[src/rtl/key_irq_controller_pkg.sv]
// key_irq_controller_pkg: shared constants and helpers for the external key interrupt path.
package key_irq_controller_pkg;
   localparam int KEY_IRQ_CAUSE_SHIFT = 8;
   localparam int MAX_KEYS = 4;
   localparam int IRQ_ID_W = 2;
   localparam logic [29:0] EXC_VECTOR = 30'h60;
   typedef logic [IRQ_ID_W-1:0] irq_id_t;
   function automatic logic [31:0] irq_cause(irq_id_t id);
      return 32'(1) << (KEY_IRQ_CAUSE_SHIFT + int'(id));
   endfunction
endpackage

[src/rtl/key_irq_controller_debounce.sv]
// key_debounce: synchronises one raw key, debounces it and emits a one-cycle press pulse.
module key_debounce #(
   parameter int DEBOUNCE_CYCLES = 50000,
   parameter bit KEY_ACTIVE_LOW = 1'b1
) (
   input  logic Clk,
   input  logic Reset,
   input  logic key_i,
   output logic press_o
);
   localparam int CW = $clog2(DEBOUNCE_CYCLES);
   logic [1:0] sync_q;
   logic stable_q, stable_d, prev_q, s, done;
   logic [CW-1:0] cnt_q, cnt_d;
   // Normalised before sampling so 1 = pressed and reset value 0 = released.
   always_ff @(posedge Clk or negedge Reset)
      if (!Reset) begin
         sync_q   <= '0;
         stable_q <= 1'b0;
         prev_q   <= 1'b0;
         cnt_q    <= '0;
      end else begin
         sync_q   <= {sync_q[0], key_i ^ KEY_ACTIVE_LOW};
         stable_q <= stable_d;
         prev_q   <= stable_q;
         cnt_q    <= cnt_d;
      end
   always_comb begin
      s        = sync_q[1];
      done     = cnt_q == CW'(DEBOUNCE_CYCLES - 1);
      stable_d = (s != stable_q && done) ? s : stable_q;
      cnt_d    = (s == stable_q || done) ? '0 : cnt_q + 1'b1;
   end
   assign press_o = stable_q & ~prev_q;
endmodule

[src/rtl/key_irq_controller.sv]
// key_irq_controller: latches debounced key presses as pending interrupts and raises a prioritised request.
module key_irq_controller
   import key_irq_controller_pkg::*;
#(
   parameter int N_KEYS = 4,
   parameter int DEBOUNCE_CYCLES = 50000,
   parameter bit KEY_ACTIVE_LOW = 1'b1
) (
   input  logic              Clk,
   input  logic              Reset,
   input  logic [N_KEYS-1:0] KEY,
   input  logic [N_KEYS-1:0] i_mask,
   input  logic              i_ie,
   input  logic              i_ack,
   input  logic [1:0]        i_ack_id,
   output logic [N_KEYS-1:0] o_pending,
   output logic              o_irq,
   output logic [1:0]        o_irq_id,
   output logic [31:0]       o_cause
);
   logic [N_KEYS-1:0] press, clr, eff, pending_q, pending_d;
   irq_id_t id;
   for (genvar g = 0; g < N_KEYS; g++) begin : g_key
      key_debounce #(.DEBOUNCE_CYCLES(DEBOUNCE_CYCLES), .KEY_ACTIVE_LOW(KEY_ACTIVE_LOW)) u_db (
         .Clk(Clk), .Reset(Reset), .key_i(KEY[g]), .press_o(press[g])
      );
   end
   always_ff @(posedge Clk or negedge Reset)
      if (!Reset) pending_q <= '0;
      else pending_q <= pending_d;
   // Acks for ids beyond N_KEYS match no line; a new press overrides a same-cycle ack.
   always_comb begin
      clr = '0;
      for (int k = 0; k < N_KEYS; k++) clr[k] = i_ack && i_ack_id == IRQ_ID_W'(k);
      pending_d = (pending_q & ~clr) | press;
      eff = i_ie ? (pending_q & i_mask) : '0;
      id = '0;
      for (int k = N_KEYS - 1; k >= 0; k--) if (eff[k]) id = IRQ_ID_W'(k);
   end
   assign o_pending = pending_q;
   assign o_irq     = |eff;
   assign o_irq_id  = id;
   assign o_cause   = o_irq ? irq_cause(id) : '0;
endmodule

[config.mk]
export PLATFORM = ihp-sg13g2
export DESIGN_NAME = key_irq_controller
export DESIGN_NICKNAME = d
export VERILOG_FILES = /design/src/rtl/key_irq_controller_pkg.sv /design/src/rtl/key_irq_controller_debounce.sv /design/src/rtl/key_irq_controller.sv
export SDC_FILE = /design/constraint.sdc
export NUM_CORES = 1
export LEC_CHECK = 0
export ABC_AREA = 0
export BUFFER_PORTS_ARGS = -buffer_cell sg13g2_buf_2
export CORE_UTILIZATION = 54
export DETAILED_ROUTE_END_ITERATION = 8
export MAX_ROUTING_LAYER = Metal4
export PLACE_DENSITY = 0.77
export SLEW_MARGIN = 0
export SYNTH_ARGS = -nofsm -noshare
export SYNTH_HDL_FRONTEND = slang
export SYNTH_SLANG_ARGS = --single-unit
[constraint.sdc]
create_clock -name Clk -period 3.11 [get_ports Clk]
set_input_delay 0.311 -clock Clk [delete_from_list [all_inputs] [get_ports Clk]]
set_output_delay 0.311 -clock Clk [all_outputs]
set_load 0.01 [all_outputs]
[ihp-sg13g2_excerpts/config.mk]
# Excerpt of ihp-sg13g2/config.mk
# The design's config.mk overrides what is set with ?=.
export DONT_USE_CELLS += \
sg13g2_lgcp_1 \
sg13g2_sighold \
sg13g2_slgcp_1 \
sg13g2_dfrbp_2
export CORE_MARGIN ?= 17.5
export PLACE_DENSITY ?= 0.65
export MIN_ROUTING_LAYER    ?= Metal2
export MAX_ROUTING_LAYER    ?= Metal5
[ihp-sg13g2_excerpts/tech.lef]
# Excerpt of ihp-sg13g2/lef/sg13g2_tech.lef
LAYER Metal1
  TYPE ROUTING ;
  DIRECTION HORIZONTAL ;
  PITCH 0.42 ;
  WIDTH 0.16 ;
END Metal1
LAYER Metal2
  TYPE ROUTING ;
  DIRECTION VERTICAL ;
  PITCH 0.48 ;
  WIDTH 0.20 ;
END Metal2
LAYER Metal3
  TYPE ROUTING ;
  DIRECTION HORIZONTAL ;
  PITCH 0.42 ;
  WIDTH 0.20 ;
END Metal3
LAYER Metal4
  TYPE ROUTING ;
  DIRECTION VERTICAL ;
  PITCH 0.48 ;
  WIDTH 0.20 ;
END Metal4
LAYER Metal5
  TYPE ROUTING ;
  DIRECTION HORIZONTAL ;
  PITCH 0.42 ;
  WIDTH 0.20 ;
END Metal5
# Excerpt of ihp-sg13g2/lef/sg13g2_stdcell.lef
SITE CoreSite
  CLASS CORE ;
  SIZE 0.48 BY 3.78 ;
END CoreSite
[ihp-sg13g2_excerpts/setRC.tcl]
# Excerpt of ihp-sg13g2/setRC.tcl
# kohm/um and pF/um, for estimates until the routed wires are extracted.
set_layer_rc -layer Metal2 -resistance 2.53519E-03 -capacitance 1.69121E-04
set_layer_rc -layer Metal3 -resistance 1.54329E-03 -capacitance 1.82832E-04
set_layer_rc -layer Metal4 -resistance 6.31424E-04 -capacitance 1.66454E-04
set_layer_rc -layer Metal5 -resistance 6.84051E-04 -capacitance 8.57431E-05
set_wire_rc -signal -resistance 2.07259E-03 -capacitance 1.73072E-04
set_wire_rc -clock -resistance 2.48603E-03 -capacitance 1.44812E-04
[ihp-sg13g2_excerpts/cells.lib]
/* An excerpt, not the whole library; the values are those that the flow read. Cells: for some kinds
   of gate, the type with the most instances after synthesis of the first run. Some cells of the
   worst setup path after layout of the first run are included. Some of that path's arcs have their
   delay table, in full. Further tables are examples, with their first few index points only.
   Everything else is left out. */
/* ihp-sg13g2/lib/sg13g2_stdcell_typ_1p20V_25C.lib */
library (sg13g2_stdcell_typ_1p20V_25C) {
  delay_model : table_lookup;
  capacitive_load_unit (1,pf);
  leakage_power_unit : "1pW";
  time_unit : "1ns";
  voltage_unit : "1V";
  nom_temperature : 25;
  nom_voltage : 1.2;
  operating_conditions (sg13g2_stdcell_typ_1p20V_25C) {
    process : 1;
    temperature : 25;
    voltage : 1.2;
  }
  power_lut_template (POWER_7x7ds1) {
    variable_1 : input_transition_time;
    variable_2 : total_output_net_capacitance;
  }
  lu_table_template (TIMING_DELAY_7x7ds1) {
    variable_1 : input_net_transition;
    variable_2 : total_output_net_capacitance;
  }
  power_lut_template (passive_POWER_7x1ds1) {
    variable_1 : input_transition_time;
  }
  cell (sg13g2_buf_1) {
    area : 7.2576;
    cell_leakage_power : 110.317;
    pin (X) {
      direction : "output";
      function : "A";
      max_capacitance : 0.3;
      timing () {
        related_pin : "A";
        timing_sense : positive_unate;
        timing_type : combinational;
        cell_rise (TIMING_DELAY_7x7ds1) {
          index_1 ("0.0186, 0.0966, 0.174, 0.3294, 0.6408, 1.263, 2.5074");
          index_2 ("0.001, 0.0234, 0.039, 0.0648, 0.108, 0.18, 0.3");
          values ( \
            "0.0497009, 0.115315, 0.158891, 0.230819, 0.350969, 0.551218, 0.884669", \
            "0.0829743, 0.149228, 0.192875, 0.26469, 0.385024, 0.585176, 0.91895", \
            "0.103788, 0.170779, 0.214343, 0.286279, 0.406452, 0.606907, 0.940268", \
            "0.132908, 0.202704, 0.246186, 0.317797, 0.437829, 0.63809, 0.971759", \
            "0.172056, 0.249008, 0.292117, 0.363637, 0.483223, 0.683356, 1.01661", \
            "0.224761, 0.315172, 0.358203, 0.429152, 0.5489, 0.747993, 1.08054", \
            "0.295565, 0.406667, 0.45348, 0.525325, 0.64542, 0.845755, 1.1786" \
          );
        }
      }
    }
    pin (A) {
      direction : "input";
      capacitance : 0.00226339;
    }
  }
  cell (sg13g2_dfrbpq_1) {
    area : 48.9888;
    cell_leakage_power : 510.516;
    pin (Q) {
      direction : "output";
      function : "IQ";
      max_capacitance : 0.3;
    }
    pin (CLK) {
      direction : "input";
      capacitance : 0.00276968;
      internal_power () {
        rise_power (passive_POWER_7x1ds1) {
          index_1 ("0.0186, 0.0966, 0.174");
          values ( \
            "0.0110468, 0.0106605, 0.0106869" \
          );
        }
      }
    }
    pin (D) {
      direction : "input";
      capacitance : 0.00141962;
    }
    pin (RESET_B) {
      direction : "input";
      capacitance : 0.00508666;
    }
    ff (IQ,IQN) {
      clear : "RESET_B'";
      clocked_on : "CLK";
      next_state : "D";
    }
  }
  cell (sg13g2_inv_1) {
    area : 5.4432;
    cell_leakage_power : 63.0032;
    pin (Y) {
      direction : "output";
      function : "!(A)";
      max_capacitance : 0.3;
    }
    pin (A) {
      direction : "input";
      capacitance : 0.00286745;
    }
  }
  cell (sg13g2_nor2_1) {
    area : 7.2576;
    cell_leakage_power : 82.9235;
    pin (Y) {
      direction : "output";
      function : "!(A+B)";
      max_capacitance : 0.3;
      timing () {
        related_pin : "A";
        timing_sense : negative_unate;
        timing_type : combinational;
        cell_fall (TIMING_DELAY_7x7ds1) {
          index_1 ("0.0186, 0.0966, 0.174, 0.3294, 0.6408, 1.263, 2.5074");
          index_2 ("0.001, 0.0234, 0.039, 0.0648, 0.108, 0.18, 0.3");
          values ( \
            "0.025147, 0.0766595, 0.111257, 0.168277, 0.263659, 0.422567, 0.687349", \
            "0.0514367, 0.123247, 0.160424, 0.218452, 0.313842, 0.472716, 0.7375", \
            "0.0665129, 0.158645, 0.202051, 0.265063, 0.362905, 0.521918, 0.786488", \
            "0.0866908, 0.21205, 0.267323, 0.343777, 0.45335, 0.618683, 0.883989", \
            "0.113926, 0.290583, 0.365769, 0.466, 0.602317, 0.793894, 1.07699", \
            "0.148626, 0.400171, 0.507214, 0.64446, 0.829718, 1.07396, 1.41199", \
            "0.191444, 0.541828, 0.697173, 0.897456, 1.15292, 1.49153, 1.93182" \
          );
        }
      }
    }
    pin (A) {
      direction : "input";
      capacitance : 0.00304068;
    }
    pin (B) {
      direction : "input";
      capacitance : 0.00291906;
    }
  }
  cell (sg13g2_xnor2_1) {
    area : 14.5152;
    cell_leakage_power : 194.767;
    pin (Y) {
      direction : "output";
      function : "!(A^B)";
      max_capacitance : 0.3;
      internal_power () {
        related_pin : "B";
        rise_power (POWER_7x7ds1) {
          index_1 ("0.0186, 0.0966, 0.174");
          index_2 ("0.001, 0.0234, 0.039");
          values ( \
            "0.00795466, 0.0079216, 0.00774113", \
            "0.00761747, 0.00777512, 0.00773681", \
            "0.00762305, 0.00778906, 0.00773407" \
          );
        }
      }
    }
    pin (A) {
      direction : "input";
      capacitance : 0.00562179;
    }
    pin (B) {
      direction : "input";
      capacitance : 0.00508831;
    }
  }
}
* Yosys cells after proc, flatten, opt, wreduce, memory -nomap -nowiden
Index checks and enable logic that the tools add are counted.
** Storage, ports and cells
- Output and inout port bits :: 39
- Bits in registers :: 84
- Logic and storage cells :: 78
** Operators by class
- Equal/unequal tests :: 15
- Bitwise logic cells :: 16
- Reduce and logical (&&, ||, !) cells :: 14
- $add $sub $neg :: 5
- Shift operators :: 1
- Muxes and demuxes :: 10
** Operators with widths (number)
- $add 16x1->16 const B :: 4
- $eq 16x16->1 const B :: 4
- $mux 16 :: 4
- $mux 32 :: 1
- $shl 1x5->32 const A :: 1
- $and 4x4->4 :: 2
- $logic_and 1x1->1 :: 8
- $mux 2 :: 4
- $not 1->1 :: 8
- $add 4x2->5 const A :: 1
- $and 1x1->1 :: 4
- $eq 1x1->1 :: 4
- $eq 2x2->1 const B :: 2
- $logic_or 1x1->1 :: 4
- $mux 4 :: 1
- $ne 1x1->1 :: 4
- $not 4->4 :: 1
- $or 4x4->4 :: 1
- $reduce_or 4->1 :: 1
- $eq 2x1->1 const B :: 1
- $logic_not 2->1 :: 1

* Depth between registers and ports, before layout
Gate-level depths: netlist of the first run.
- Depth after elaboration :: 9
- Gate-level depth with buffers :: 7

* Cells and area by module
A second synthesis of the first run with hierarchy kept.
** Second synthesis, totals
- Cells, all modules :: 415
- Area, all modules :: 7482.5 µm²
** By module, submodules not included
- key_debounce :: cells an instance 89, area an instance 1707.4 µm², times used 4
- key_irq_controller :: cells an instance 59, area an instance 653.1 µm², times used 1

* Worst setup path before layout of the first run
No wires, ideal clock.
- Kind :: reg2reg
- From :: register g_key[3].u_db.cnt_q[0]
- To :: register g_key[3].u_db.cnt_q[11]
- Cell stages (with the launch flop) :: 6
- Setup time :: 119 ps
- Period minus slack after synthesis :: 1149 ps
- Data arrival time :: 1029 ps
- Slack :: 1961 ps
- Path buffers :: 1
- Cell sequence :: dfrbpq_1 nand4_1 or4_1 o21ai_1 buf_4 nor2_1
** Between the ends
- Cells in the longest elaborated chain, start to end :: 3
** Ends and longest elaborated chain
- start: declaration :: RTL line key_irq_controller_debounce.sv:14 : logic [CW-1:0] cnt_q, cnt_d;
- start signal: assignment :: RTL line key_irq_controller_debounce.sv:26 : cnt_q <= cnt_d;
- parallel branches: the longest is 2 deep, another holds $add 16x1->16
- $mux 16 * :: RTL line key_irq_controller_debounce.sv:32 : cnt_d = (s == stable_q || done) ? '0 : cnt_q + 1'b1;
- net g_key[3].u_db.cnt_d[11] :: RTL line key_irq_controller_debounce.sv:14
Mark *: on every way through the listed nets, which the timed path passes.
A chain may end at the register's enable or synchronous reset.

* Final worst setup path of the first run
- From :: register g_key[3].u_db.cnt_q[0]
- To :: register g_key[3].u_db.cnt_q[12]
Same word-level chain as after synthesis.

* The excerpt's cells in the synthesized netlist of the first run
** Instances and area
- dfrbpq_1 :: number 84, area of all instances 4115.1 µm²
- nor2_1 :: number 78, area of all instances 566.1 µm²
- xnor2_1 :: number 50, area of all instances 725.8 µm²
- buf_1 :: number 32, area of all instances 232.2 µm²
- inv_1 :: number 21, area of all instances 114.3 µm²
- other types (20) :: number 152, area of all instances 1574.8 µm²
- all cells :: number 417, area of all instances 7328.3 µm²

* Worst setup path after layout of the first run, arc by arc
With extracted wires. A load is pins plus wire; the timer also models wire resistance, so a delay can differ from the table's value at that load.
** Start of the path
- Kind :: reg2reg
- Launch clock arrival :: 0.3318 ns
** Arcs
- dfrbpq_1 :: pins CLK -> Q, transitions rise -> rise, wire delay to the input 0.0000 ns, input transition 0.0336 ns, fanout 5, load 0.0247 pF, arc delay 0.2322 ns
- nand4_1 :: pins C -> Y, transitions rise -> fall, wire delay to the input 0.0004 ns, input transition 0.1060 ns, fanout 7, load 0.0336 pF, arc delay 0.3700 ns
- or4_1 :: pins C -> X, transitions fall -> fall, wire delay to the input 0.0006 ns, input transition 0.3861 ns, fanout 2, load 0.0083 pF, arc delay 0.2862 ns
- o21ai_1 :: pins A1 -> Y, transitions fall -> rise, wire delay to the input 0.0001 ns, input transition 0.0627 ns, fanout 8, load 0.0326 pF, arc delay 0.3050 ns
- buf_1 :: pins A -> X, transitions rise -> rise, wire delay to the input 0.0001 ns, input transition 0.3431 ns, fanout 8, load 0.0362 pF, arc delay 0.2400 ns
- nor2_1 :: pins A -> Y, transitions rise -> fall, wire delay to the input 0.0004 ns, input transition 0.1542 ns, fanout 1, load 0.0048 pF, arc delay 0.0772 ns
** At the end point
- Data arrival time :: 1.8439 ns
- Required time :: 3.3220 ns
- Slack :: 1.4781 ns

==> impl_metrics.csv, run 1 <==
group,metric,value,unit
min_path,min_path_type,"in -> reg",
die,initial_utilization,0.556,
synthesis,synth-seq-cells,84,
setup_path,arrival,1.84,ns
sta,relSlewSlack,0.844,
finish,multi_input_area,0.00281,mm^2
power_and_ir_drop,p_per_area,275,mW/mm^2
sta,skew,0.00484,ns
sta,fmax,613,MHz
die,die_area,0.0230,mm^2
finish,diodes,0,
clock_network,root_buffer,"buf_4",
status,status,"finished, violations left",
flow_run,cap_violations,0,
die,ios,53,
finish,fill_cells,666,
sta,setup_viol,0,
setup_path,rrSetupSlack,1.48,ns
power_and_ir_drop,ir_worst_vdd,2.52,mV
placement,place_congestion,0.686,
grt,grt_usage,0.0883,
finish,fin_util,0.612,
setup_path,crit_type,"reg -> reg",
setup_path,cp_max_fo,8,
sta,finalCritPeriodShare,0.525,
die,die_h,151,um
sta,rsz0062_at_grt,"false",
setup_path,cpMaxStageDelayCell,"nand4_1",
finish,ff_latch_area,0.00412,mm^2
grt,grt_overflow,0,
finish,finish.net_count,484,
routing,metal3_wirelength,4.77,mm
finish,drive_gt1_frac,0.0854,
die,core,0.0132,mm^2
routing,vias,2865,
routing,viasPerCell,5.97,
setup_path,path_cells,"nand4_1 -> or4_1 -> o21ai_1 -> buf_1 -> nor2_1",
sta,fin_crit,1.63,ns
die,num_rows,30,
setup_path,startpoint_type,"flop",
sta,drv_fanout,1,
finish,area_delta_synth_final,10.0,%
grt,antenna_found_initial,0,
sta,finalMaxSlewViolations,0,
clock_network,clk_pin_slew,0.04,ns
clock_network,clock_latency,0.33,ns
grt,grt_pass1_vias,2906,
synthesis,synth_area,0.00733,mm^2
clock_network,ctsHtreeMaxLevel,4,
clock_network,cts_buffers,17,
grt,grt_pass1_wl,17.4,mm
clock_network,cts_buffer_depth,2,
sta,setup_tns,0,ns
die,tapCellCount,0,
finish,final_common_cell,"dfrbpq_1",
routing,drt_first_pass_iters,4,
setup_path,crit_path_end_kind,"flop",
clock_network,clock-sinks,84,
status,failed_checks,"fanout limit",
placement,port_buffers,24,
clock_network,ctsHoldBuffers,0,
synthesis,yosysUniqueCellTypes,25,
setup_path,crit_family,"simple AND/OR/NAND/NOR gates",
synthesis,ys_warn_count,1,
routing,wl_metal2,5.35,mm
routing,final_antenna_net_count,0,
die,die_w,151,um
synthesis,synth_cells,417,
sta,worst_pin_slew,0.392,ns
clock_network,postCtsSetupBuffers,0,
finish,final_cell_mix,"dfrbpq_1 (84), nor2_1 (78), xnor2_1 (50)",
routing,wire_per_inst,21.3,um
sta,hold_viol_final,0,
clock_network,cts_resized,0,
setup_path,crit_buf_inv,1,
synthesis,ys_seq_area_frac,0.562,
grt,grt_max_degree,17,
synthesis,avgSynthCellArea,17.6,um^2
power_and_ir_drop,p_leak,356,nW
routing,first_iter_violations,197,
placement,place_hpwl,7.82,mm
clock_network,cts_tree,"done",
setup_path,cpPeakStageDelay,0.37,ns
routing,route.metal4.wl,118,um
setup_path,cp_data_required_time,3.32,ns
routing,drc,0,
routing,finalWirelength,10.2,mm
sequential cells by signal (all words and copies together), names as in the netlist:
signal / flops
o_pending: 4
g_key.u_db.prev_q: 4
g_key.u_db.cnt_q: 64
g_key.u_db.sync_q: 8
g_key.u_db.stable_q: 4
cells by family after synthesis:
group	after synthesis	synth area share
AND/OR/NAND/NOR	193	0.230
flip-flops	84	0.562
XOR/XNOR	64	0.127
buffers and inverters	58	0.0542
AO/OA/AOI/OAI	13	0.0171
multiplexers	4	0.00990
other	1	0.000990
worst register-to-register path: stages, from the launching register on:
cell      delay, ns
dfrbpq_1       0.23
nand4_1        0.37
or4_1          0.29
o21ai_1        0.31
buf_1          0.24
nor2_1         0.08
final cells by class:
cell class | instances | share of cell area
Sequential cell | 84 | 0.510
Clock inverter | 12 | 0.00810
Inverter | 21 | 0.0142
Clock buffer | 17 | 0.0486
Multi-Input combinational cell | 274 | 0.348
Timing Repair Buffer | 44 | 0.0450
Tie cell | 28 | 0.0252
cell usage after synthesis:
library cell	number	area [um^2]
a21o_1	1	12.7
a21oi_1	1	9.07
a22oi_1	2	21.7
and2_1	3	27.2
and3_1	1	12.7
and4_1	3	43.5
buf_1	32	232
buf_2	4	36.3
buf_4	1	14.5
dfrbpq_1	84	4120
inv_1	21	114
mux2_1	4	72.6
nand2_1	20	145
nand2b_1	8	72.6
nand3_1	17	154
nand4_1	19	207
nor2_1	78	566
nor3_1	14	127
nor4_1	18	196
o21ai_1	9	81.6
or2_1	8	72.6
or4_1	4	58.1
tielo	1	7.26
xnor2_1	50	726
xor2_1	14	203
path summary, 6_finish.rpt:
path,start,endpoint,depth (start not counted)
worst max-delay path,g_key[3].u_db.cnt_q[0],g_key[3].u_db.cnt_q[12],5
worst min-delay path,KEY[3],g_key[3].u_db.sync_q[0],2
worst max register to register,g_key[3].u_db.cnt_q[0],g_key[3].u_db.cnt_q[12],5
worst min register to register,g_key[2].u_db.sync_q[0],g_key[2].u_db.sync_q[1],0
max in group asynchronous,Reset,g_key[0].u_db.cnt_q[13],4
min in group asynchronous,Reset,g_key[1].u_db.cnt_q[3],1
power by group:
group	internal, W	total (W)	switching, W
Clock	0.000399	0.000673	0.000274
Combinational	0.0000159	0.0000528	0.0000369
Sequential	0.00148	0.00149	0.0000114
Total	0.00189	0.00221	0.000322
per-layer routing:
| metal | global-route usage | vias to the layer above | share of wire |
|---|---|---|---|
| Metal1 | - | 1512 | - |
| Metal3 | 0.100 | 36 | 0.47 |
| Metal2 | 0.161 | 1317 | 0.52 |
| Metal5 | - | - | 0 |
| Metal4 | 0 | 0 | 0.012 |
metrics by stage:
stage	total power, W	cell area, um^2	std cells	setup WS, ns	hold WS [ns]
2_1_floorplan	0.00153	7520	444	1.96	0.184
3_3_place_gp	0.00155	7600	451	1.61	0.184
3_5_place_dp	0.00155	7600	451	1.53	0.185
4_1_cts	0.00223	8060	480	1.49	0.0661
5_1_grt	0.00228	8060	480	1.32	0.0494
6_report	0.00221	8060	480	1.48	0.0814
Note: power is estimated with default switching activity, not from simulation.
==> run 2, diff against run 1 <==
clock period = 1.6 ns   (was 3.11 ns; I/O delays follow)
==> run 2 against run 1 <==
The run still ends with fanout limit unresolved. Total power grew 95%. Sequential power rose by 94%. Clock skew increased by 0.0049 ns. Wire length shrank 1.0%. Sequential share of layout area decreased by 0.72 points. Global-route usage increased by 0.12 points. Final cell count grew 2.3%. Maximum frequency grew 29%. Utilization up 0.88 points. Via count shrank 1.4%. Design area grew 1.4%. Non-clock buffer count rose by 11.
==> impl_metrics.csv, run 2 (synthesized netlist as in run 1, its figures left out) <==
group,metric,value,unit
routing,first_iter_violations,165,
die,ios,53,
grt,antenna_found_initial,0,
routing,drc,0,
finish,area_delta_synth_final,11.6,%
routing,wire_per_inst,20.6,um
finish,final_cell_mix,"dfrbpq_1 (84), nor2_1 (78), xnor2_1 (50)",
clock_network,clock-sinks,84,
setup_path,cp_max_fo,8,
placement,placed_cell_area,0.00765,mm^2
sta,fmax,792,MHz
sta,worst_pin_slew,0.368,ns
clock_network,postCtsSetupBuffers,0,
finish,largest_reg_flops,64,
finish,top_register,"g_key.u_db.cnt_q",
status,failed_checks,"fanout limit",
die,core,0.0132,mm^2
status,status,"finished, violations left",
clock_network,ctsHtreeMaxLevel,4,
sta,rsz0062_at_grt,"false",
die,die_h,151,um
min_path,min_path_type,"in -> async",
clock_network,clock_latency,0.34,ns
flow_run,cap_violations,0,
setup_path,cp_data_required_time,1.81,ns
finish,largestRegisters,"g_key.u_db.cnt_q x64, g_key.u_db.sync_q x8",
sta,setup_viol,0,
sta,finalCritPeriodShare,0.789,
routing,finalWirelength,10.1,mm
grt,grt_usage,0.0895,
clock_network,cts_tree,"done",
grt,grt_pass1_wl,17.6,mm
clock_network,root_buffer,"buf_4",
grt,grt_pass1_vias,2982,
finish,finish.net_count,495,
die,num_rows,30,
sta,hold_viol_final,0,
routing,viasPerCell,5.75,
routing,drt_first_pass_iters,4,
die,die_w,151,um
routing,final_antenna_net_count,0,
clock_network,clk_pin_slew,0.03,ns
power_and_ir_drop,p_per_area,526,mW/mm^2
sta,skew,0.00970,ns
placement,place_congestion,0.695,
setup_path,startpoint_type,"flop",
setup_path,arrival,1.48,ns
clock_network,cts_buffers,17,
power_and_ir_drop,ir_worst_vdd,4.73,mV
finish,final_cells,491,
die,tapCellCount,0,
clock_network,cts_resized,0,
die,initial_utilization,0.556,
clock_network,ctsHoldBuffers,4,
setup_path,crit_type,"reg -> reg",
sta,relSlewSlack,0.853,
finish,fin_area,0.00818,mm^2
placement,placed_cells,458,
placement,port_buffers,24,
finish,final_common_cell,"dfrbpq_1",
setup_path,crit_path_end_kind,"flop",
sta,finalMaxSlewViolations,0,
die,die_area,0.0230,mm^2
sta,setup_tns,0,ns
sta,fin_crit,1.26,ns
placement,place_hpwl,7.64,mm
routing,vias,2824,
grt,grt_max_degree,17,
finish,diodes,0,
sta,drv_fanout,1,
clock_network,cts_buffer_depth,2,
finish,drive_gt1_frac,0.0835,
grt,grt_overflow,0,
power_and_ir_drop,p_leak,351,nW
-- run 2: cell types whose count changed in the layout (fill, tap and decap cells not counted), sizes merged --
| cell | change |
|---|---|
| buf | +7 |
| dlygate4sd3 | +4 |
-- run 2: final timing paths --
kind	from	to	slack, ns	depth (start not counted)
setup reg to reg	g_key[2].u_db.cnt_q[1]	g_key[2].u_db.cnt_q[15]	0.34	5
min in group Clk	i_ack_id[1]	o_pending[0]	0.06	3
hold / removal	Reset	g_key[1].u_db.cnt_q[7]	0.06	1
hold reg to reg	g_key[2].u_db.sync_q[0]	g_key[2].u_db.sync_q[1]	0.20	0
setup / recovery	g_key[2].u_db.cnt_q[1]	g_key[2].u_db.cnt_q[15]	0.34	5
max in group asynchronous	Reset	g_key[2].u_db.cnt_q[12]	1.00	3
-- run 2: metrics by stage --
step	setup slack (ns)	total power [W]	utilization	hold slack, ns
after detailed placement	0.349	0.00302	0.581	0.186
after floorplan	0.451	0.00298	-	0.184
after global routing	0.182	0.00445	0.621	0.0366
after CTS	0.339	0.00433	0.621	0.0545
final	0.337	0.00431	0.621	0.0590
after global placement	0.387	0.00302	0.581	0.186
-- run 2: metal layers --
layer,GRT usage,vias up,wire length [um]
Metal3,0.105,35,4710
Metal1,-,1544,-
Metal5,-,-,0
Metal2,0.159,1245,5270
Metal4,0,0,154
-- run 2: critical path, stage by stage (launching register included) --
cell	delay [ns]
dfrbpq_1	0.22
nand4_1	0.18
nor4_1	0.23
a21o_1	0.25
buf_1	0.19
nor2_1	0.07
-- run 2: power by group --
part | internal, W | switching (W)
sequential | 0.00287 | 0.0000209
combinational | 0.0000381 | 0.0000730
clock | 0.000776 | 0.000528
total | 0.00368 | 0.000622
-- run 2: layout make-up --
cell class / instances / area [um^2]
fillers: 659 / 5000
flip-flops and latches: 84 / 4120
multi-input cells: 274 / 2810
repair buffers: 55 / 479
clock buffers: 17 / 392
tie cells: 28 / 203
inverters: 21 / 114
clock inverters: 12 / 65.3
==> run 3, diff against run 2 <==
clock period = 1.2 ns   (was 1.6 ns; I/O delays follow)
==> run 3 against run 2 <==
The run still ends with fanout limit unresolved. Via count unchanged. Flip-flop and latch count unchanged. Worst hold slack worse by 0.035 ns. Clock skew down 0.0061 ns. First-iteration DRC count up 22%. Design area up 1.9%. Setup slack worse by 0.27 ns. Register-to-register slack worse by 0.27 ns. Maximum frequency up 11%. Critical path depth unchanged. Clock-buffer cell count unchanged. Highest routed layer unchanged.
==> impl_metrics.csv, run 3 (synthesized netlist as in run 1, its figures left out) <==
group,metric,value,unit
status,status,"finished, violations left",
status,failed_checks,"fanout limit",
min_path,min_path_cells,3,
finish,finish.net_count,504,
grt,grt_pass1_wl,16.9,mm
finish,final_common_cell,"dfrbpq_1",
placement,place_congestion,0.684,
finish,diodes,0,
die,ios,53,
sta,fin_crit,1.13,ns
sta,setup_viol,0,
min_path,min_from,"i_ack_id[1]",
setup_path,arrival,1.36,ns
sta,setup_tns,0,ns
setup_path,r2r_start,"g_key[2].u_db.cnt_q[2]",
sta,drv_fanout,1,
power_and_ir_drop,ir_worst_vdd,4.98,mV
grt,antenna_found_initial,0,
grt,grt_pass1_vias,2939,
finish,drive_gt1_frac,0.124,
routing,viasPerCell,5.65,
placement,port_buffers,24,
grt,grt_overflow,0,
sta,rsz0062_at_grt,"false",
routing,vias,2824,
min_path,min_path_type,"in -> reg",
routing,wire_per_inst,20.2,um
grt,grt_usage,0.0862,
routing,first_iter_violations,202,
sta,skew,0.00358,ns
clock_network,clk_pin_slew,0.03,ns
placement,placed_cell_area,0.00776,mm^2
sta,relSlewSlack,0.883,
die,die_area,0.0230,mm^2
finish,largestRegisters,"g_key.u_db.cnt_q x64, g_key.u_db.sync_q x8",
finish,final_cells,500,
setup_path,startpoint_type,"flop",
power_and_ir_drop,p_per_area,690,mW/mm^2
die,die_h,151,um
sta,finalCritPeriodShare,0.945,
setup_path,crit_path_end_kind,"flop",
setup_path,reg2reg_depth,5,
sta,fmax,882,MHz
finish,fin_area,0.00834,mm^2
die,core,0.0132,mm^2
clock_network,clock_latency,0.34,ns
min_path,min_to,"o_pending[1]",
placement,placed_cells,466,
sta,finalMaxSlewViolations,0,
finish,largest_reg_flops,64,
clock_network,root_buffer,"buf_4",
finish,area_delta_synth_final,13.7,%
sta,fin_worst_hold_slack,0.0239,ns
sta,hold_viol_final,0,
routing,finalWirelength,10.1,mm
die,initial_utilization,0.556,
die,die_w,151,um
setup_path,rrSetupSlack,0.07,ns
die,num_rows,30,
clock_network,cts_tree,"done",
sta,worst_pin_slew,0.293,ns
clock_network,cts_buffers,17,
die,tapCellCount,0,
clock_network,cts_buffer_depth,2,
finish,final_cell_mix,"dfrbpq_1 (83), nor2_1 (78), xnor2_1 (50)",
finish,fin_util,0.633,
routing,drc,0,
power_and_ir_drop,p_leak,354,nW
setup_path,rr_endpoint,"g_key[2].u_db.cnt_q[14]",
setup_path,crit_type,"reg -> reg",
setup_path,cp_max_fo,8,
placement,place_hpwl,7.64,mm
flow_run,cap_violations,0,
grt,grt_max_degree,17,
setup_path,cp_data_required_time,1.42,ns
finish,top_register,"g_key.u_db.cnt_q",
clock_network,clock-sinks,84,
clock_network,ctsHtreeMaxLevel,4,
routing,final_antenna_net_count,0,
routing,drt_first_pass_iters,4,
## run 3: how the worst max path moves through the flow
stage                                       from                       to  slack (ns)  depth (start not counted)
final                     g_key[2].u_db.cnt_q[2]  g_key[2].u_db.cnt_q[14]        0.07                          5
after global placement    g_key[3].u_db.cnt_q[1]  g_key[3].u_db.cnt_q[11]        0.10                          6
after global routing      g_key[2].u_db.cnt_q[2]  g_key[2].u_db.cnt_q[15]      0.0006                          5
after detailed placement  g_key[3].u_db.cnt_q[1]  g_key[3].u_db.cnt_q[11]        0.07                          6
after CTS                           o_pending[0]              o_cause[10]        0.01                          4
after floorplan           g_key[3].u_db.cnt_q[0]  g_key[3].u_db.cnt_q[11]        0.05                          5
## run 3: worst max-delay path, stage by stage, from the launching register on
cell and delay [ns]:
dfrbpq_1 0.21, nand4_1 0.22, buf_1 0.19, nor4_1 0.21
xnor2_1 0.14, nor2_1 0.05
## run 3: power by group
part / switching [W] / internal, W / total, W
clock network: 0.000701 / 0.00104 / 0.00174
logic: 0.000107 / 0.0000640 / 0.000171
registers: 0.0000228 / 0.00382 / 0.00385
total: 0.000831 / 0.00492 / 0.00576
## run 3: through the flow
stage                     setup WS, ns  total power, W
after floorplan                 0.0512         0.00397
after global placement           0.105         0.00404
after detailed placement        0.0681         0.00404
after CTS                       0.0149         0.00579
after global routing          0.000598         0.00593
final                           0.0656         0.00576
## run 3: layout make-up
type                       count  area [um^2]
inverter                      21          114
tie                           28          203
multi-input combinational    274         2840
clock buffer                  17          392
sequential                    84         4120
timing repair buffer          64          599
fill                         610         4840
clock inverter                12         65.3
## run 3: layer usage
metal / up-vias / wire length (um) / GRT usage
Metal1: 1551 / - / -
Metal2: 1253 / 5340 / 0.153
Metal3: 20 / 4650 / 0.101
Metal4: 0 / 95 / 0.000394
Metal5: - / 0 / -
## run 3: repair_timing
action,in CTS,in global routing
hold buffers,4,0
resized for setup,0,11
setup buffers,0,1
endpoints found under the setup margin,0,27
hold endpoints to repair,4,0
